<file path="config.mk">
export PLATFORM = asap7
export DESIGN_NAME = mem_arbiter
export DESIGN_NICKNAME = d
export VERILOG_FILES = /design/src/rtl/mem_arbiter_pkg.sv /design/src/rtl/mem_load_ext.sv /design/src/rtl/mem_arbiter.sv
export SDC_FILE = /design/constraint.sdc
export NUM_CORES = 1
export LEC_CHECK = 0
export BUFFER_PORTS_ARGS = -buffer_cell BUFx2_ASAP7_75t_R
export CORE_MARGIN = 1
export CORE_UTILIZATION = 55
export CORNER = WC
export DETAILED_ROUTE_END_ITERATION = 7
export GPL_TIMING_DRIVEN = 0
export HOLD_SLACK_MARGIN = 3.0
export PLACE_DENSITY = 0.79
export SYNTH_ARGS = -nofsm -noshare
export SYNTH_HDL_FRONTEND = slang
export SYNTH_SLANG_ARGS = --single-unit
</file>
<file path="constraint.sdc">
# times in ps, capacitances in fF
create_clock -name clk -period 1620 [get_ports clk]
set_clock_uncertainty 15 [all_clocks]
set_input_delay 324 -clock clk [delete_from_list [all_inputs] [get_ports clk]]
set_output_delay 324 -clock clk [all_outputs]
set_load 1 [all_outputs]
</file>
<file path="src/rtl/mem_arbiter_pkg.sv">
// Shared definitions for the unified 8-bit RAM port arbiter.
//  - Load/store opcode codes used by the LSB path.
//  - IO_BASE: first memory-mapped I/O address.
//  - IF_BYTES: bytes per instruction fetch.
//  - Helpers: op_width() gives the byte count of an access, is_store() flags stores.
//  - `True / `False shorthand for single-bit constants.
`ifndef MEM_ARBITER_PKG_DEFINES
`define MEM_ARBITER_PKG_DEFINES
`define True  1'b1
`define False 1'b0
`endif

package mem_arbiter_pkg;

    localparam logic [31:0] IO_BASE  = 32'h0003_0000;
    localparam logic [2:0]  IF_BYTES = 3'd4;

    localparam logic [5:0] OP_LB  = 6'd1;
    localparam logic [5:0] OP_LH  = 6'd2;
    localparam logic [5:0] OP_LW  = 6'd3;
    localparam logic [5:0] OP_LBU = 6'd4;
    localparam logic [5:0] OP_LHU = 6'd5;
    localparam logic [5:0] OP_SB  = 6'd6;
    localparam logic [5:0] OP_SH  = 6'd7;
    localparam logic [5:0] OP_SW  = 6'd8;

    // Unknown codes fall back to a full word.
    function automatic logic [2:0] op_width(input logic [5:0] op);
        case (op)
            OP_LB, OP_LBU, OP_SB: return 3'd1;
            OP_LH, OP_LHU, OP_SH: return 3'd2;
            default:              return 3'd4;
        endcase
    endfunction

    function automatic logic is_store(input logic [5:0] op);
        return (op == OP_SB) || (op == OP_SH) || (op == OP_SW);
    endfunction

endpackage

</file>
<file path="src/rtl/mem_load_ext.sv">
// Combinational load-result extension.
// Ports:
//  raw     in  32  assembled little-endian bytes (unused upper bytes are zero)
//  opcode  in  6   access opcode (fetches are presented as OP_LW)
//  result  out 32  LB/LH sign-extended, LBU/LHU zero-extended, LW full word,
//                  stores return 0
module mem_load_ext
    import mem_arbiter_pkg::*;
(
    input  logic [31:0] raw,
    input  logic [5:0]  opcode,
    output logic [31:0] result
);

    always_comb begin
        result = raw;
        case (opcode)
            OP_LB:               result = {{24{raw[7]}}, raw[7:0]};
            OP_LH:               result = {{16{raw[15]}}, raw[15:0]};
            OP_LBU:              result = {24'd0, raw[7:0]};
            OP_LHU:              result = {16'd0, raw[15:0]};
            OP_SB, OP_SH, OP_SW: result = 32'd0;
            default:             result = raw;
        endcase
    end

endmodule

</file>
<file path="src/rtl/mem_arbiter.sv">
// Sole owner of the 8-bit unified RAM port. Arbitrates instruction fetches
// against LSB load/stores (LSB wins), serialises each access into byte beats,
// assembles and extends load data, and pulses one done per transaction.
// Optional feature: define MEM_IO_STALL_EN to hold I/O stores (addr >= IO_BASE)
// while io_buffer_full is high, both before acceptance and per write beat.
// Ports:
//  clk, rst        clock; asynchronous active-low reset
//  rdy             global enable; low freezes everything and forces mem_wr=0
//  if_req/if_addr  fetch request (held until if_done)
//  if_done/if_rdata one-cycle completion pulse + fetched word
//  lsb_req/lsb_addr/lsb_wdata/lsb_opcode  load/store request (held until lsb_done)
//  lsb_done/lsb_rdata  one-cycle completion pulse + extended load data (0 for stores)
//  mem_din/mem_dout/mem_a/mem_wr  RAM byte port; read data arrives one cycle after address
//  io_buffer_full  I/O sink full (only observed with MEM_IO_STALL_EN)
//  dbg_state       current FSM state
// Handshake: a request is held high from issue until its done pulse; the
// arbiter accepts it at a clock edge in IDLE and ignores requests during DONE,
// so the requester may drop it on the edge after done without a double issue.
module mem_arbiter
    import mem_arbiter_pkg::*;
(
    input  logic        clk,
    input  logic        rst,
    input  logic        rdy,
    input  logic        if_req,
    input  logic [31:0] if_addr,
    output logic        if_done,
    output logic [31:0] if_rdata,
    input  logic        lsb_req,
    input  logic [31:0] lsb_addr,
    input  logic [31:0] lsb_wdata,
    input  logic [5:0]  lsb_opcode,
    output logic        lsb_done,
    output logic [31:0] lsb_rdata,
    input  logic [7:0]  mem_din,
    output logic [7:0]  mem_dout,
    output logic [31:0] mem_a,
    output logic        mem_wr,
    input  logic        io_buffer_full,
    output logic [1:0]  dbg_state
);

    typedef enum logic [1:0] {S_IDLE, S_READ, S_WRITE, S_DONE} state_t;

    state_t      state, next_state;
    logic [2:0]  cnt, len;
    logic [31:0] addr_q, wdata_q, buf_q, ext_data;
    logic [5:0]  op_q;
    logic        owner_lsb;
    logic [31:0] mem_a_q, if_rdata_q, lsb_rdata_q;
    logic [7:0]  mem_dout_q;
    logic        mem_wr_q, if_done_q, lsb_done_q;
    logic        take_lsb, take_if, lsb_blocked, io_stall;
    logic [1:0]  rd_idx, wr_idx;

`ifdef MEM_IO_STALL_EN
    logic is_io;
    assign lsb_blocked = is_store(lsb_opcode) && (lsb_addr >= IO_BASE) && io_buffer_full;
    // Only a beat actually being driven stalls; the trailing idle cycle does not.
    assign io_stall    = (state == S_WRITE) && is_io && io_buffer_full && mem_wr_q;
`else
    logic unused_io;
    assign unused_io   = io_buffer_full;
    assign lsb_blocked = 1'b0;
    assign io_stall    = 1'b0;
`endif

    assign take_lsb = lsb_req && !lsb_blocked;
    assign take_if  = if_req && !take_lsb;

    // Read capture lags the address by one beat; write data leads by one.
    assign rd_idx = 2'(cnt - 3'd1);
    assign wr_idx = 2'(cnt + 3'd1);

    mem_load_ext u_ext (
        .raw    (buf_q),
        .opcode (op_q),
        .result (ext_data)
    );

    always_ff @(posedge clk or negedge rst) begin
        if (!rst)     state <= S_IDLE;
        else if (rdy) state <= next_state;
    end

    always_comb begin
        next_state = state;
        case (state)
            S_IDLE: begin
                if (take_lsb)     next_state = is_store(lsb_opcode) ? S_WRITE : S_READ;
                else if (take_if) next_state = S_READ;
            end
            S_READ:  if (cnt == len + 3'd1)       next_state = S_DONE;
            S_WRITE: if (!io_stall && cnt == len) next_state = S_DONE;
            S_DONE:  next_state = S_IDLE;
            default: next_state = S_IDLE;
        endcase
    end

    always_ff @(posedge clk or negedge rst) begin
        if (!rst) begin
            cnt         <= '0;
            len         <= '0;
            addr_q      <= '0;
            wdata_q     <= '0;
            op_q        <= '0;
            owner_lsb   <= `False;
            buf_q       <= '0;
            mem_a_q     <= '0;
            mem_dout_q  <= '0;
            mem_wr_q    <= `False;
            if_done_q   <= `False;
            lsb_done_q  <= `False;
            if_rdata_q  <= '0;
            lsb_rdata_q <= '0;
`ifdef MEM_IO_STALL_EN
            is_io       <= `False;
`endif
        end else if (rdy) begin
            if_done_q  <= `False;
            lsb_done_q <= `False;
            case (state)
                S_IDLE: begin
                    if (take_lsb) begin
                        addr_q    <= lsb_addr;
                        wdata_q   <= lsb_wdata;
                        op_q      <= lsb_opcode;
                        len       <= op_width(lsb_opcode);
                        owner_lsb <= `True;
                        mem_a_q   <= lsb_addr;
                        cnt       <= '0;
                        buf_q     <= '0;
`ifdef MEM_IO_STALL_EN
                        is_io     <= (lsb_addr >= IO_BASE);
`endif
                        if (is_store(lsb_opcode)) begin
                            mem_wr_q   <= `True;
                            mem_dout_q <= lsb_wdata[7:0];
                        end
                    end else if (take_if) begin
                        addr_q    <= if_addr;
                        op_q      <= OP_LW;
                        len       <= IF_BYTES;
                        owner_lsb <= `False;
                        mem_a_q   <= if_addr;
                        cnt       <= '0;
                        buf_q     <= '0;
                    end
                end
                S_READ: begin
                    if (cnt == len + 3'd1) begin
                        if (owner_lsb) begin
                            lsb_done_q  <= `True;
                            lsb_rdata_q <= ext_data;
                        end else begin
                            if_done_q  <= `True;
                            if_rdata_q <= ext_data;
                        end
                    end else begin
                        cnt <= cnt + 3'd1;
                        if (cnt + 3'd1 < len)
                            mem_a_q <= addr_q + 32'(cnt) + 32'd1;
                        if (cnt != 3'd0)
                            buf_q[{rd_idx, 3'b000} +: 8] <= mem_din;
                    end
                end
                S_WRITE: begin
                    if (!io_stall) begin
                        if (cnt == len) begin
                            lsb_done_q  <= `True;
                            lsb_rdata_q <= ext_data;
                        end else begin
                            cnt <= cnt + 3'd1;
                            if (cnt + 3'd1 < len) begin
                                mem_a_q    <= addr_q + 32'(cnt) + 32'd1;
                                mem_dout_q <= wdata_q[{wr_idx, 3'b000} +: 8];
                            end else begin
                                mem_wr_q <= `False;
                            end
                        end
                    end
                end
                default: ;
            endcase
        end
    end

    assign mem_wr    = mem_wr_q && rdy && !io_stall;
    assign mem_a     = mem_a_q;
    assign mem_dout  = mem_dout_q;
    assign if_done   = if_done_q;
    assign if_rdata  = if_rdata_q;
    assign lsb_done  = lsb_done_q;
    assign lsb_rdata = lsb_rdata_q;
    assign dbg_state = state;

endmodule

</file>
<file path="asap7_excerpts/config.mk">
# Some lines of asap7/config.mk
# The design's config.mk overrides what is set with ?=.
export DONT_USE_CELLS          = *x1p*_ASAP7* *xp*_ASAP7*
export DONT_USE_CELLS          += SDF* ICG*
export MIN_ROUTING_LAYER       ?= M2
export MIN_CLK_ROUTING_LAYER   ?= M4
export MAX_ROUTING_LAYER       ?= M7
</file>
<file path="asap7_excerpts/tech.lef">
# Some lines of asap7/lef/asap7_tech_1x_201209.lef
LAYER M2
  TYPE ROUTING ;
  DIRECTION HORIZONTAL ;
  WIDTH 0.018 ;
  PITCH 0.045 0.036 ;
END M2
LAYER M3
  TYPE ROUTING ;
  DIRECTION VERTICAL ;
  PITCH 0.036 ;
  WIDTH 0.018 ;
END M3
LAYER M4
  TYPE ROUTING ;
  DIRECTION HORIZONTAL ;
  PITCH 0.048 ;
  WIDTH 0.024 ;
END M4
LAYER M5
  TYPE ROUTING ;
  DIRECTION VERTICAL ;
  PITCH 0.048 ;
  WIDTH 0.024 ;
END M5
LAYER M6
  TYPE ROUTING ;
  DIRECTION HORIZONTAL ;
  PITCH 0.064 ;
  WIDTH 0.032 ;
END M6
LAYER M7
  TYPE ROUTING ;
  DIRECTION VERTICAL ;
  PITCH 0.064 ;
  WIDTH 0.032 ;
  TYPE ROUTING ;
  DIRECTION VERTICAL ;
END M7
# Some lines of asap7/lef/asap7sc7p5t_28_R_1x_220121a.lef
SITE asap7sc7p5t
  CLASS CORE ;
  SIZE 0.054 BY 0.270 ;
END asap7sc7p5t
</file>
<file path="asap7_excerpts/setRC.tcl">
# Some lines of asap7/setRC.tcl
# Resistance in kohm and capacitance in fF, per um of wire. Final timing uses extracted values instead.
set_layer_rc -layer M2 -resistance 4.62311E-02 -capacitance 1.84542E-01
set_layer_rc -layer M3 -resistance 3.63251E-02 -capacitance 1.53955E-01
set_layer_rc -layer M4 -resistance 2.03083E-02 -capacitance 1.89434E-01
set_layer_rc -layer M5 -resistance 1.93005E-02 -capacitance 1.71593E-01
set_layer_rc -layer M6 -resistance 1.18619E-02 -capacitance 1.76146E-01
set_layer_rc -layer M7 -resistance 1.25311E-02 -capacitance 1.47030E-01
set_wire_rc -signal -resistance 3.23151E-02 -capacitance 1.73323E-01
set_wire_rc -clock -resistance 5.13971E-02 -capacitance 1.44549E-01
</file>
<file path="asap7_excerpts/cells.lib">
/* An excerpt, not the whole library; the values are those that the flow read. It holds, for a
   selection of cell families, the type with the most instances after synthesis of the first run.
   Some cells of the worst setup path after layout of the first run are included. Some of that
   path's arcs have their delay table, in full. All files have the units and conditions of the
   first. Other cells, attributes and tables are omitted. */
/* asap7/lib/NLDM/asap7sc7p5t_AO_RVT_SS_nldm_211120.lib.gz */
library (asap7sc7p5t_AO_RVT_SS_nldm_211120) {
  delay_model : table_lookup;
  capacitive_load_unit (1,ff);
  leakage_power_unit : "1pW";
  time_unit : "1ps";
  voltage_unit : "1V";
  nom_temperature : 100;
  nom_voltage : 0.63;
  operating_conditions (PVT_0P63V_100C) {
    process : 1;
    temperature : 100;
    voltage : 0.63;
  }
  cell (AO21x1_ASAP7_75t_R) {
    area : 0.08748;
    leakage_power () {
      value : 1595.57;
    }
    pin (Y) {
      direction : output;
      function : "(A1 * A2) + (B)";
    }
    pin (A1) {
      direction : input;
      capacitance : 0.514506;
      rise_capacitance : 0.514506;
      fall_capacitance : 0.50706;
    }
    pin (A2) {
      direction : input;
      capacitance : 0.528252;
      rise_capacitance : 0.528014;
      fall_capacitance : 0.528252;
    }
    pin (B) {
      direction : input;
      capacitance : 0.529141;
      rise_capacitance : 0.525341;
      fall_capacitance : 0.529141;
    }
  }
}
/* asap7/lib/NLDM/asap7sc7p5t_INVBUF_RVT_SS_nldm_220122.lib.gz */
library (asap7sc7p5t_INVBUF_RVT_SS_nldm_211120) {
  lu_table_template (delay_template_7x7_x1) {
    variable_1 : input_net_transition;
    variable_2 : total_output_net_capacitance;
  }
  cell (BUFx2_ASAP7_75t_R) {
    area : 0.0729;
    pin (Y) {
      direction : output;
      function : "A";
      timing () {
        related_pin : "A";
        timing_sense : positive_unate;
        timing_type : combinational;
        cell_fall (delay_template_7x7_x1) {
          index_1 ("5, 10, 20, 40, 80, 160, 320");
          index_2 ("1.44, 2.88, 5.76, 11.52, 23.04, 46.08, 92.16");
          values ( \
            "27.6902, 32.3373, 40.2369, 54.6986, 82.7959, 138.678, 250.223", \
            "29.3422, 33.9744, 41.8852, 56.3616, 84.4575, 140.361, 251.908", \
            "32.9584, 37.607, 45.5072, 60.0092, 88.1342, 144.035, 255.588", \
            "39.9892, 44.6455, 52.5143, 66.8659, 94.9252, 150.788, 262.339", \
            "51.0861, 56.051, 64.2226, 78.8034, 106.827, 162.144, 273.686", \
            "65.5947, 71.0918, 79.6918, 94.6481, 122.853, 178.479, 288.892", \
            "84.2326, 90.3932, 99.7744, 115.247, 143.56, 199.475, 310.949" \
          );
        }
      }
    }
    pin (A) {
      direction : input;
      capacitance : 0.5065;
      rise_capacitance : 0.5065;
      fall_capacitance : 0.506375;
    }
  }
  cell (INVx1_ASAP7_75t_R) {
    area : 0.04374;
    leakage_power () {
      value : 707.158;
    }
    pin (Y) {
      direction : output;
      function : "!A";
    }
    pin (A) {
      direction : input;
      capacitance : 0.578766;
      rise_capacitance : 0.578766;
      fall_capacitance : 0.578112;
    }
  }
}
/* asap7/lib/NLDM/asap7sc7p5t_OA_RVT_SS_nldm_211120.lib.gz */
library (asap7sc7p5t_OA_RVT_SS_nldm_211120) {
  cell (OA21x2_ASAP7_75t_R) {
    area : 0.10206;
    leakage_power () {
      value : 2495.68;
    }
    pin (Y) {
      direction : output;
      function : "(A1 * B) + (A2 * B)";
    }
    pin (A1) {
      direction : input;
      capacitance : 0.513005;
      rise_capacitance : 0.508331;
      fall_capacitance : 0.513005;
    }
    pin (A2) {
      direction : input;
      capacitance : 0.542924;
      rise_capacitance : 0.542924;
      fall_capacitance : 0.542145;
    }
    pin (B) {
      direction : input;
      capacitance : 0.531608;
      rise_capacitance : 0.531608;
      fall_capacitance : 0.525547;
    }
  }
}
/* asap7/lib/NLDM/asap7sc7p5t_SEQ_RVT_SS_nldm_220123.lib */
library (asap7sc7p5t_SEQ_RVT_SS_nldm_220123) {
  cell (DFFASRHQNx1_ASAP7_75t_R) {
    area : 0.37908;
    leakage_power () {
      value : 4004.39;
    }
    pin (QN) {
      direction : output;
      function : "IQN";
    }
    pin (CLK) {
      direction : input;
      capacitance : 0.433982;
      rise_capacitance : 0.433982;
      fall_capacitance : 0.433396;
    }
    pin (D) {
      direction : input;
      capacitance : 0.527811;
      rise_capacitance : 0.527811;
      fall_capacitance : 0.521693;
    }
    pin (RESETN) {
      direction : input;
      capacitance : 0.704025;
      rise_capacitance : 0.704025;
      fall_capacitance : 0.701066;
    }
    pin (SETN) {
      direction : input;
      capacitance : 1.02641;
      rise_capacitance : 1.02641;
      fall_capacitance : 1.0259;
    }
    ff (IQN,IQNN) {
      clear : "!SETN";
      clocked_on : "CLK";
      next_state : "!D";
      preset : "!RESETN";
    }
  }
}
/* asap7/lib/NLDM/asap7sc7p5t_SIMPLE_RVT_SS_nldm_211120.lib.gz */
library (asap7sc7p5t_SIMPLE_RVT_SS_nldm_211120) {
  lu_table_template (delay_template_7x7_x1) {
    variable_1 : input_net_transition;
    variable_2 : total_output_net_capacitance;
  }
  cell (AND2x2_ASAP7_75t_R) {
    area : 0.08748;
    pin (Y) {
      direction : output;
      function : "(A * B)";
      timing () {
        related_pin : "B";
        timing_sense : positive_unate;
        timing_type : combinational;
        cell_fall (delay_template_7x7_x1) {
          index_1 ("5, 10, 20, 40, 80, 160, 320");
          index_2 ("1.44, 2.88, 5.76, 11.52, 23.04, 46.08, 92.16");
          values ( \
            "28.4799, 33.1928, 41.1152, 55.6228, 83.7529, 139.663, 251.243", \
            "30.1334, 34.8366, 42.7967, 57.3146, 85.4659, 141.352, 252.937", \
            "33.7086, 38.4094, 46.3877, 60.9097, 89.1309, 145.002, 256.54", \
            "40.9098, 45.5245, 53.4123, 67.8477, 96.0312, 151.862, 263.44", \
            "52.0512, 57.0897, 65.2995, 79.9126, 107.983, 163.351, 274.894", \
            "67.3305, 72.7524, 81.4372, 96.4364, 124.595, 180.207, 290.629", \
            "87.5312, 93.6967, 103.125, 118.586, 147.11, 203.057, 314.595" \
          );
        }
      }
    }
    pin (A) {
      direction : input;
      capacitance : 0.447496;
      rise_capacitance : 0.447496;
      fall_capacitance : 0.437154;
    }
    pin (B) {
      direction : input;
      capacitance : 0.490388;
      rise_capacitance : 0.489888;
      fall_capacitance : 0.490388;
    }
  }
  cell (NAND2x1_ASAP7_75t_R) {
    area : 0.08748;
    leakage_power () {
      value : 1019.9;
    }
    pin (Y) {
      direction : output;
      function : "(!A) + (!B)";
    }
    pin (A) {
      direction : input;
      capacitance : 0.924899;
      rise_capacitance : 0.924899;
      fall_capacitance : 0.89242;
    }
    pin (B) {
      direction : input;
      capacitance : 0.924444;
      rise_capacitance : 0.924352;
      fall_capacitance : 0.924444;
    }
  }
}
</file>
* Word level (Yosys, flattened, before mapping)
Cells that the tools add are included.
** Word-level totals
- Register bits :: 218
- Output and inout bits :: 109
- Word-level logic and storage cells :: 132
- Input bits :: 116
** Operators by class
- Reductions and logical operators :: 24
- $add $sub $neg :: 6
- Multiplexer cells :: 52
- Bitwise logic cells :: 1
- Eq/ne operators :: 30
- $lt $le $gt $ge :: 1
- Shift operators :: 3
** Operators by type and width (number)
- 32-bit 2-to-1 mux :: 12
- 32-bit one-hot mux with 5 select lines :: 1
- 32-bit one-hot mux with 2 select lines :: 2
- 32-bit one-hot mux with 3 select lines :: 1
- 6-bit by 3-bit equality test with 1-bit output (second input constant) :: 8
- 32-bit by 1-bit adder with 32-bit output (second input constant) :: 1
- 32-bit by 3-bit adder with 32-bit output :: 1
- 32-bit bitwise mux :: 1
- 8-bit 2-to-1 mux :: 4
- 8-bit by 7-bit variable shift with 32-bit output (first input constant) :: 1
- 32-bit by 6-bit indexed part select with 8-bit output :: 1
- 8-bit by 7-bit indexed part select with 32-bit output :: 1
- 2-bit inequality test (second input constant) :: 10
- 3-bit 2-to-1 mux :: 6
- 8-bit one-hot mux with 2 select lines :: 1
- 5-bit AND reduction :: 3
- 6-bit by 1-bit equality test with 1-bit output (second input constant) :: 2
- 6-bit by 2-bit equality test with 1-bit output (second input constant) :: 2
- 6-bit by 4-bit equality test with 1-bit output (second input constant) :: 2
- 1-bit 2-to-1 mux :: 12
- 6-bit 2-to-1 mux :: 2
- 6-bit AND reduction :: 2
- 2-bit 2-to-1 mux :: 5
- 3-bit one-hot mux with 3 select lines :: 1
- 21 further kinds :: 35

* Logic depth before layout (Yosys ltp)
Gate-level depths: netlist of the first run.
- Depth after elaboration :: 7
- Mapped depth :: 10
- Gate-level depth less buffers :: 7

* Cells and area by module
Synthesis of the first run repeated with hierarchy kept, for this count alone.
** Second synthesis, totals
- Cells, all modules :: 1270
- Area, all modules :: 177.424 um^2
** Modules (own cells, without submodules)
- mem_arbiter :: instances 1, sequential area each 82.639 um^2, cells an instance 1174, area an instance 166.358 um^2
- mem_load_ext :: instances 1, sequential area each 0.000 um^2, cells an instance 96, area an instance 11.066 um^2

* Worst setup path before layout of the first run
Ideal clock, no wire load.
- Path kind :: input -> output
- Start point :: input port rdy
- End point :: output port mem_wr
- Data arrival time :: 404.2 ps
- Setup slack :: 876.8 ps
- Path buffers :: 1
- Stages on the path :: 2
- Required time :: 1281.0 ps
- Path through :: BUFx2 AND2x2
** On the way
- Cells in the longest elaborated chain, start to end :: 1
** RTL lines
- start, declared :: line mem_arbiter.sv:24 : input logic rdy,
- 1-bit logical AND :: line mem_arbiter.sv:188 : assign mem_wr = mem_wr_q && rdy && !io_stall;
- end, declared :: line mem_arbiter.sv:38 : output logic mem_wr,
No other way between the ends.

* Worst setup path after layout of the first run
Ends and elaborated chain as after synthesis.

* The excerpt's cells in the synthesized netlist of the first run
** Cells by type
- DFFASRHQNx1 :: number 218, area of all instances 82.639 um^2
- INVx1 :: number 181, area of all instances 7.917 um^2
- OA21x2 :: number 152, area of all instances 15.513 um^2
- NAND2x1 :: number 137, area of all instances 11.985 um^2
- AO21x1 :: number 114, area of all instances 9.973 um^2
- BUFx2 :: number 63, area of all instances 4.593 um^2
- AND2x2 :: number 45, area of all instances 3.937 um^2
- types not in the excerpt (36) :: number 356, area of all instances 39.585 um^2
- total :: number 1266, area of all instances 176.141 um^2

* Slew, load and delay along the final worst setup path of the first run
Extracted parasitics: loads include the wires, and delays are computed at the effective capacitance, not at the whole load.
** Start of the path
- Path kind :: input -> output
- Input arrival :: 324.0 ps
** Arcs
- BUFx2 :: timing arc A->Y, transitions fall->fall, input wire delay 0.1 ps, slew at the input 0.2 ps, fanout 3, output load 2.90 fF, cell delay 30.6 ps, output arrival 354.6 ps
- BUFx2 :: timing arc A->Y, transitions fall->fall, input wire delay 0.2 ps, slew at the input 22.4 ps, fanout 10, output load 8.96 fF, cell delay 53.6 ps, output arrival 408.4 ps
- AND2x2 :: timing arc B->Y, transitions fall->fall, input wire delay 0.5 ps, slew at the input 54.7 ps, fanout 1, output load 0.55 fF, cell delay 42.1 ps, output arrival 450.9 ps
- BUFx2 :: timing arc A->Y, transitions fall->fall, input wire delay 0.0 ps, slew at the input 12.2 ps, fanout 1, output load 1.69 fF, cell delay 30.8 ps, output arrival 481.8 ps
** At the end point
- Data arrival time :: 482.1 ps
- Required time :: 1281.0 ps
- Setup slack :: 798.9 ps

==> results of run 1 <==
==> state kept, by name, summed over array words and instances (netlist names) <==
| register | count |
|---|---|
| wdata_q | 32 |
| owner_lsb | 1 |
| mem_a | 32 |
| dbg_state | 2 |
| mem_dout | 8 |
| mem_wr_q | 1 |
| lsb_rdata | 32 |
| addr_q | 32 |
| op_q | 6 |
| if_rdata | 32 |
| lsb_done | 1 |
| cnt | 3 |
| buf_q | 32 |
| if_done | 1 |
| len | 3 |
==> layout by cell type (no fill, tap or decap), drive strengths merged, types with 5 or more instances in the layout <==
cell,count
TIEHI,218
NAND2,138
NOR2,72
INV,185
AND3,15
XNOR2,18
BUF,354
AO21,115
AOI22,5
AOI21,25
AO32,6
AO22,37
OA21,152
AND2,45
XOR2,6
DFFASRHQN,218
OR4,14
OR2,13
OAI21,40
OA211,21
OR3,40
==> cell type report <==
| cell class | count | area share [%] |
|---|---|---|
| Buffer | 86 | 3.45 |
| Clock buffer | 42 | 2.77 |
| Clock inverter | 2 | 0.0889 |
| Inverter | 183 | 3.77 |
| Multi-Input combinational cell | 778 | 36.6 |
| Sequential cell | 218 | 38.8 |
| Tap cell | 130 | 1.78 |
| Tie cell | 218 | 4.47 |
| Timing Repair Buffer | 226 | 8.29 |
==> synth_stat cells (3+ instances only) <==
cell,number,area (um^2)
XOR2x2,4,0.642
NAND2x1,137,12.0
AO32x1,6,0.700
AOI21x1,25,2.92
INVx1,181,7.92
AO21x1,114,9.97
AND5x1,3,0.350
AOI22x1,5,0.729
AND3x1,15,1.31
AND2x2,45,3.94
XNOR2x2,16,2.57
BUFx2,63,4.59
BUFx6f,7,1.02
NOR2x1,71,6.21
OA211x2,21,2.45
OA21x2,152,15.5
OR4x1,12,1.22
OR2x2,11,0.962
OAI21x1,40,4.67
DFFASRHQNx1,218,82.6
BUFx4f,6,0.700
BUFx3,9,0.787
AND4x1,3,0.306
AO22x1,37,4.86
OR3x1,40,3.50
==> cells by family (layout without fill, tap and decap cells) <==
kind of cell    count (synthesis)  after routing  synth area share (%)
compound gates                407            407                  24.4
simple gates                  346            346                  17.6
buf+inv                       269            539                  8.74
flops                         218            218                  46.9
xor+xnor                       24             24                  2.22
fa+ha+maj                       1              1                 0.116
other cells                     1            218                0.0248
==> metal layers <==
layer  track usage, %  wire [um]  vias to the layer above
M5               3.00        174                        0
M1                  -          -                     4851
M3               25.0       1950                      926
M4               3.48        517                      164
M7                  0          0                        -
M2               27.6       1320                     7062
M6                  0          0                        0
==> power by group <==
group          internal [mW]  switching [mW]
combinational          0.192           0.169
clock                 0.0528          0.0429
sequential             0.211          0.0490
total                  0.456           0.261
==> metrics by stage <==
| stage | setup slack [ps] | power [mW] |
|---|---|---|
| 2_1_floorplan | 877 | 0.544 |
| 3_3_place_gp | 598 | 0.620 |
| 3_5_place_dp | 798 | 0.625 |
| 4_1_cts | 796 | 0.720 |
| 5_1_grt | 794 | 0.746 |
| 6_report | 799 | 0.720 |
==> worst min path at each step <==
stage | to | slack (ps) | cells past startpoint
3_5_place_dp | mem_a[22]$_DFFE_PN0P_ | 68 | 1
3_3_place_gp | mem_a[1]$_DFFE_PN0P_ | 67 | 1
4_1_cts | mem_a[22]$_DFFE_PN0P_ | 68 | 1
6_report | mem_a[22]$_DFFE_PN0P_ | 68 | 1
5_1_grt | if_done$_DFFE_PN0P_ | 71 | 1
2_1_floorplan | mem_a[1]$_DFFE_PN0P_ | 64 | 1
==> worst reg2reg max path, stage delays in order, from the launching register on <==
cell and delay [ps]:
DFFASRHQNx1 100, BUFx3 51, AO22x1 47, AO22x1 52, BUFx2 57, OR3x1 75, OA211x2 61, OR5x1 80
OAI21x1 16
==> results.cfg, run 1 <==
[timing]
finalSetupViolations = 0
max_freq_mhz = 1220
whs_ps = 68.2
period_minus_slack_ps = 821
worst_pin_slew_ps = 141
rsz0062_at_grt = false
slew_violations = 0
slew_headroom_pct = 56.0
hold_viol = 0
finalCritPeriodShare_pct = 50.7
tns_ps = 0

[yosys]
ys_types = 43
ys_seq_area_share_pct = 46.9
ys_ff_latch = 218
syn_inst = 1266
synth_warnings = 1
synthFlopType = DFFASRHQNx1
mappedNetlistArea_um2 = 176
synthArstFlopShare_pct = 100
synth_area_per_cell_um2 = 0.139

[global_route]
grt_max_degree = 66
grt_usage_pct = 12.1
grt_pass1_vias = 12000
grt.overflow.total = 0
grt_first_pass_wirelength_mm = 6.13

[layout]
fin_nets = 1855
syn_to_final_growth_pct = 21.0
nFillCells = 1725
stdcell_count = 1883
drive_gt1_share_pct = 35.2
multiInputGateArea_um2 = 78.1
utilization_pct = 68.2
diodes = 0
fin_area_um2 = 213
final-seq-area_um2 = 82.6

[floorplanning]
io_pins = 225
fp.dieW_um = 19.9
fp.dieH_um = 19.9
die_area_um2 = 396
rows = 65
initial_core_util_pct = 56.3
fp.coreArea_um2 = 313

[pwr]
cellLeakagePower_nw = 2030
peakVddDrop_uv = 1050
power_density_nw_per_um2 = 3370

[clocking]
cts_tree = done
clk_latency_ps = 149
clkTransAtPathRegs_ps = 24
max-clock-path-buffers = 3
cts_num_sinks = 218
postCtsSetupRepairBufs = 0
numCtsBuffers = 27
cts_root_buf = BUFx4
ctsResizeCount = 0
cts_hold_buf = 0
cts_max_level = 1

[setup_path]
cp_num_cells = 4
cp_data_arrival_time_ps = 482
max_stage_delay_ps = 54
crit_fanout = 10
worst_path_max_delay_cell = BUFx2
ff2ff_path_depth = 8
crit_family = buffers and inverters
worstReg2RegStart = cnt[1]$_DFFE_PN0P_
crit_top_cell = BUFx2
critPathLaunchType = primary input
path_class = primary input to output port
r2r_setup_slack_ps = 1025
critPathBufInv = 3
path_cells = BUFx2 -> BUFx2 -> AND2x2 -> BUFx2
required_ps = 1281
startpoint = rdy
endpoint = mem_wr
critPathCaptureType = output port
r2r_end = mem_a[22]$_DFFE_PN0P_

[routing]
vias = 13000
wl_per_cell_um = 2.10
routed_wl_mm = 3.96
drtAntennaViolNets = 0
drc_errors = 0
drt-pass1-iter-count = 4
vias_per_cell = 6.91
drt_iter0_drc = 263

[run_status]
outcome = completed

[placement]
dpl.hpwl_mm = 3.04
io_buffers = 223
gp_congestion = 0.576
placed_cells = 1839
dpl_cell_area_um2 = 207

[worst_hold_path]
min_path_type = flop to flop
hp-start = mem_a[22]$_DFFE_PN0P_

[run]
max_cap_violations = 0
No activity file was read; power rests on OpenSTA's default activity.
==> inputs of run 2 (changes only) <==
--- a/config.mk
+++ b/config.mk
@@ -7,7 +7,7 @@
 export LEC_CHECK = 0
 export BUFFER_PORTS_ARGS = -buffer_cell BUFx2_ASAP7_75t_R
 export CORE_MARGIN = 1
-export CORE_UTILIZATION = 55
+export CORE_UTILIZATION = 52
 export CORNER = WC
 export DETAILED_ROUTE_END_ITERATION = 7
 export GPL_TIMING_DRIVEN = 0
==> constraint.sdc (replaced) <==
# times in ps, capacitances in fF
create_clock -name clk -period 662 [get_ports clk]
set_clock_uncertainty 15 [all_clocks]
set_input_delay 132.4 -clock clk [delete_from_list [all_inputs] [get_ports clk]]
set_output_delay 132.4 -clock clk [all_outputs]
set_load 1 [all_outputs]
==> run 2 against run 1 <==
  * Utilization down 2.6 points
  * Hold slack worse by 55 ps
  * Clock power grew to 2.8 times the previous value
  * Total power rose to 2.5 times the previous value
  * Routed wire length grew 2.4%
  * Global-route usage shrank 0.32 points
  * Via count grew 2.1%
  * Sequential power rose by 140%
  * Register-to-register slack lost 960 ps
  * First-iteration DRC count rose by 8.0%
  * Count of clock-buffer cells in the layout rose by 4
  * Critical path depth rose by 5
  * Critical endpoint is now lsb_rdata[11]$_DFFE_PN0P_
  * Largest cell class unchanged
==> results.cfg, run 2 (same netlist as run 1, synthesis figures left out) <==
[placement]
gp_congestion = 0.571
dpl.hpwl_mm = 3.08
post-place-ws_ps = 81.1
io_buffers = 223

[timing]
finalSetupViolations = 0
tns_ps = 0
whs_ps = 12.9
worst_pin_slew_ps = 137
hold_viol = 0
slew_violations = 0
rsz0062_at_grt = false
slew_headroom_pct = 57.2
setup_slack_ps = 68.4
max_freq_mhz = 1680
finalCritPeriodShare_pct = 89.7
period_minus_slack_ps = 594

[routing]
drtAntennaViolNets = 0
drt_iter0_drc = 284
m2Wirelength_mm = 1.38
dr_wl_m3_mm = 2.03
drc_errors = 0
wl_m4_um = 470
vias_per_cell = 6.87
vias = 13300
wl_per_cell_um = 2.10
routed_wl_mm = 4.05
drt-pass1-iter-count = 4

[clocking]
clkTransAtPathRegs_ps = 25
cts_num_sinks = 218
cts_tree = done
cts_root_buf = BUFx4
numCtsBuffers = 27
max-clock-path-buffers = 3
cts_max_level = 1
clk_latency_ps = 147
ctsResizeCount = 0

[setup_path]
required_ps = 755
cp_data_arrival_time_ps = 686
path_cells = XOR2x1 -> OR5x1 -> OA21x2 -> AO21x1 -> AO21x1 -> BUFx3 -> BUFx6f -> NAND2x1 -> OA21x2
max_stage_delay_ps = 125
worstReg2RegStart = len[2]$_DFFE_PN0P_
ff2ff_path_depth = 9
startpoint = len[2]$_DFFE_PN0P_
r2r_setup_slack_ps = 68
critPathCaptureType = flop
path_class = flop to flop
worst_path_max_delay_cell = DFFASRHQNx1
r2r_end = lsb_rdata[11]$_DFFE_PN0P_
crit_fanout = 10
critPathLaunchType = flop

[global_route]
grt_usage_pct = 11.7
grt_max_degree = 71
grt_first_pass_wirelength_mm = 6.32
grt.overflow.total = 0
grt_pass1_vias = 12300

[layout]
utilization_pct = 65.5
syn_to_final_growth_pct = 23.5
final_cell_mix = BUFx2, DFFASRHQNx1, TIEHIx1
diodes = 0
fin_nets = 1895
final_common_cell = BUFx2
drive_gt1_share_pct = 36.8

[floorplanning]
initial_core_util_pct = 53.0
io_pins = 225
fp.dieW_um = 20.4
die_area_um2 = 416
fp.coreArea_um2 = 332
rows = 67
fp.dieH_um = 20.4

[pwr]
cellLeakagePower_nw = 2100
clkPwrFrac_pct = 15.1
peakVddDrop_uv = 2710
swShare_pct = 35.9
internal_power_mw = 1.15
seqPwrFrac_pct = 35.4
total_power_mw = 1.80
power_density_nw_per_um2 = 8290
combPwrFrac_pct = 49.5
netSwitchingPower_mw = 0.648

[run]
max_cap_violations = 0

[worst_hold_path]
hp-start = mem_din[4]
whs_path_depth = 2
min_path_type = primary input to flop
hold-path-endpoint = buf_q[20]$_DFFE_PN0P_

[run_status]
outcome = completed
-- run 2: layer usage --
layer  vias to the layer above  track usage, %  share of wire [%]
M1                        4939               -                  -
M2                        7224            27.0                 34
M3                         950            24.8                 50
M4                         162            2.64                 12
M5                           0            2.92                4.3
M6                           0               0                  0
M7                           -               0                  0
-- run 2: worst max path at each step --
stage                                      to  slack (ps)  depth (start not counted)
floorplan               mem_a[26]$_DFFE_PN0P_         116                          8
global placement      if_rdata[4]$_DFFE_PN0P_        -174                          1
detailed placement      mem_a[22]$_DFFE_PN0P_          81                          8
CTS                     mem_a[22]$_DFFE_PN0P_          73                          8
global route        lsb_rdata[11]$_DFFE_PN0P_          61                          9
finish              lsb_rdata[11]$_DFFE_PN0P_          68                          9
-- run 2: final cells by class --
cell class              count  area [um^2]
fillers                  1777          115
flip-flops and latches    218         82.6
multi-input cells         778         78.1
repair buffers            266         20.6
tie cells                 218         9.54
inverters                 183         8.03
plain buffers              86         7.36
clock buffers              46         7.23
well taps                 134         3.91
clock inverters             3        0.262
-- run 2: timing repair --
item / 4_1_cts / 5_1_grt
endpoints found under the hold margin: 38 / 17
hold buffers: 29 / 11
setup buffers: 0 / 0
-- run 2: stage by stage --
| step | area (um^2) | instances |
|---|---|---|
| finish | 218 | 1932 |
| detailed placement | 207 | 1843 |
| CTS | 217 | 1921 |
| floorplan | 186 | 1483 |
| global route | 218 | 1932 |
| global placement | 206 | 1840 |
-- run 2: power by group through the flow --
stage / clock network, mW / logic [mW] / registers, mW
6_report: 0.273 / 0.893 / 0.638
5_1_grt: 0.285 / 0.936 / 0.648
4_1_cts: 0.274 / 0.890 / 0.637
3_5_place_dp: 0 / 0.884 / 0.643
3_3_place_gp: 0 / 0.871 / 0.644
2_1_floorplan: 0 / 0.704 / 0.624
-- run 2: critical path: cells and delay by family (launching register included) --
kind | cells | cell delay, ps
XOR/XNOR | 1 | 60
buffers and inverters | 2 | 98
AND/OR/NAND/NOR | 2 | 98
AO/OA/AOI/OAI | 4 | 152
flip-flops | 1 | 125
==> inputs of run 3 (changes only) <==
--- a/config.mk
+++ b/config.mk
@@ -7,12 +7,12 @@
 export LEC_CHECK = 0
 export BUFFER_PORTS_ARGS = -buffer_cell BUFx2_ASAP7_75t_R
 export CORE_MARGIN = 1
-export CORE_UTILIZATION = 52
+export CORE_UTILIZATION = 50
 export CORNER = WC
 export DETAILED_ROUTE_END_ITERATION = 7
 export GPL_TIMING_DRIVEN = 0
 export HOLD_SLACK_MARGIN = 3.0
-export PLACE_DENSITY = 0.79
+export PLACE_DENSITY = 0.76
 export SYNTH_ARGS = -nofsm -noshare
 export SYNTH_HDL_FRONTEND = slang
 export SYNTH_SLANG_ARGS = --single-unit
==> run 3 against run 2 <==
  * Utilization is 3.2 points lower
  * Critical path depth down 1
  * Hold slack lost 1.0 ps
  * Global-route usage shrank 0.41 points
  * Critical path type unchanged
  * Critical endpoint is now mem_a[22]$_DFFE_PN0P_
==> results.cfg, run 3 (same netlist as run 1, synthesis figures left out) <==
[worst_hold_path]
hold-path-endpoint = buf_q[8]$_DFFE_PN0P_
hp-start = mem_din[0]
whs_path_depth = 2
min_path_type = primary input to flop

[timing]
finalCritPeriodShare_pct = 89.8
slew_violations = 0
worst_pin_slew_ps = 161
hold_viol = 0
period_minus_slack_ps = 595
rsz0062_at_grt = false
finalSetupViolations = 0
slew_headroom_pct = 49.7
max_freq_mhz = 1680

[setup_path]
cp_data_arrival_time_ps = 685
r2r_setup_slack_ps = 67
worst_path_max_delay_cell = DFFASRHQNx1
path_class = flop to flop
crit_fanout = 10
critPathBufInv = 2
path_cells = BUFx3 -> AO22x1 -> AO22x1 -> BUFx2 -> OR3x1 -> OA211x2 -> OR5x1 -> OAI21x1
crit_top_cell = AO22x1
max_stage_delay_ps = 102
critPathCaptureType = flop
critPathLaunchType = flop
ff2ff_path_depth = 8
crit_family = compound AO/OA/AOI/OAI gates
required_ps = 752
r2r_end = mem_a[22]$_DFFE_PN0P_
worstReg2RegStart = cnt[1]$_DFFE_PN0P_

[clocking]
cts_root_buf = BUFx4
clkTransAtPathRegs_ps = 24
cts_num_sinks = 218
clk_latency_ps = 145
numCtsBuffers = 27
postCtsSetupRepairBufs = 0
cts_max_level = 1
max-clock-path-buffers = 3
cts_tree = done

[floorplanning]
die_area_um2 = 431
fp.coreArea_um2 = 349
rows = 69
initial_core_util_pct = 50.5
io_pins = 225
fp.dieH_um = 20.8
fp.dieW_um = 20.8

[pwr]
swShare_pct = 35.8
clkPwrFrac_pct = 15.0
seqPwrFrac_pct = 35.5
cellLeakagePower_nw = 2090
netSwitchingPower_mw = 0.644
peakVddDrop_uv = 2400
internal_power_mw = 1.15
combPwrFrac_pct = 49.5
power_density_nw_per_um2 = 8270

[placement]
placed_cells = 1847
io_buffers = 223
dpl_cell_area_um2 = 207
gp_congestion = 0.574
dpl.hpwl_mm = 3.10

[layout]
stdcell_count = 1933
syn_to_final_growth_pct = 23.4
fin_nets = 1892
drive_gt1_share_pct = 36.7
diodes = 0
final_common_cell = BUFx2
final_cell_mix = BUFx2, DFFASRHQNx1, TIEHIx1
fin_area_um2 = 217
utilization_pct = 62.3
nFillCells = 1920

[routing]
vias_per_cell = 6.87
routed_wl_mm = 4.08
vias = 13300
drt-pass1-iter-count = 4
drtAntennaViolNets = 0
wl_per_cell_um = 2.11
drc_errors = 0
drt_iter0_drc = 257

[global_route]
grt_pass1_vias = 12400
grt_first_pass_wirelength_mm = 6.37
grt.overflow.total = 0
grt_usage_pct = 11.3
grt_max_degree = 73

[run]
max_cap_violations = 0

[run_status]
outcome = completed
run 3: changes by cell type in the layout (fill, tap and decap cells not counted), sizes merged:
cell / delta
INV: -1
BUF: -2
run 3: worst max path at each step:
stage / from / to / slack [ps] / cells past startpoint
after floorplan: addr_q[3]$_DFFE_PN0P_ / mem_a[26]$_DFFE_PN0P_ / 116 / 8
after global placement: rst / if_rdata[10]$_DFFE_PN0P_ / -173 / 1
after detailed placement: cnt[1]$_DFFE_PN0P_ / mem_a[22]$_DFFE_PN0P_ / 80 / 8
after CTS: cnt[1]$_DFFE_PN0P_ / mem_a[22]$_DFFE_PN0P_ / 70 / 8
after global routing: cnt[1]$_DFFE_PN0P_ / mem_a[22]$_DFFE_PN0P_ / 51 / 8
final: cnt[1]$_DFFE_PN0P_ / mem_a[22]$_DFFE_PN0P_ / 67 / 8
run 3: cell type report:
class	count	area (um^2)	share of cell area, %
well taps	138	4.02	1.85
flip-flops and latches	218	82.6	38.0
tie cells	218	9.54	4.39
inverters	183	8.03	3.70
multi-input cells	778	78.1	35.9
repair buffers	263	20.4	9.37
clock inverters	2	0.146	0.0671
clock buffers	47	7.22	3.32
plain buffers	86	7.36	3.39
run 3: power groups by stage:
stage	Sequential, mW	Clock [mW]	Combinational [mW]
6_report	0.638	0.270	0.890
5_1_grt	0.647	0.283	0.936
4_1_cts	0.637	0.272	0.891
3_5_place_dp	0.642	0	0.884
3_3_place_gp	0.644	0	0.873
2_1_floorplan	0.624	0	0.704
run 3: what timing repair did:
item / CTS / global route
endpoints found under the hold margin: 51 / 9
hold buffers: 30 / 7
gates resized for setup: 0 / 0
run 3: per-layer routing:
layer	up-vias	routed length [um]	share of wire (%)	global-route usage, %
M6	0	0	0	0
M7	-	0	0	0
M5	0	176	4.3	2.95
M1	4931	-	-	-
M2	7246	1420	35	26.5
M3	936	1990	49	23.1
M4	164	490	12	2.95
run 3: metrics by stage:
step	hold WS [ps]	setup slack, ps	setup TNS [ps]	power (mW)
after global routing	4.69	51.2	0	1.87
after CTS	4.28	69.8	0	1.80
after floorplan	64.1	116	0	1.33
after global placement	67.4	-173	-35166	1.52
after detailed placement	67.9	80.3	0	1.53
final	11.9	67.2	0	1.80
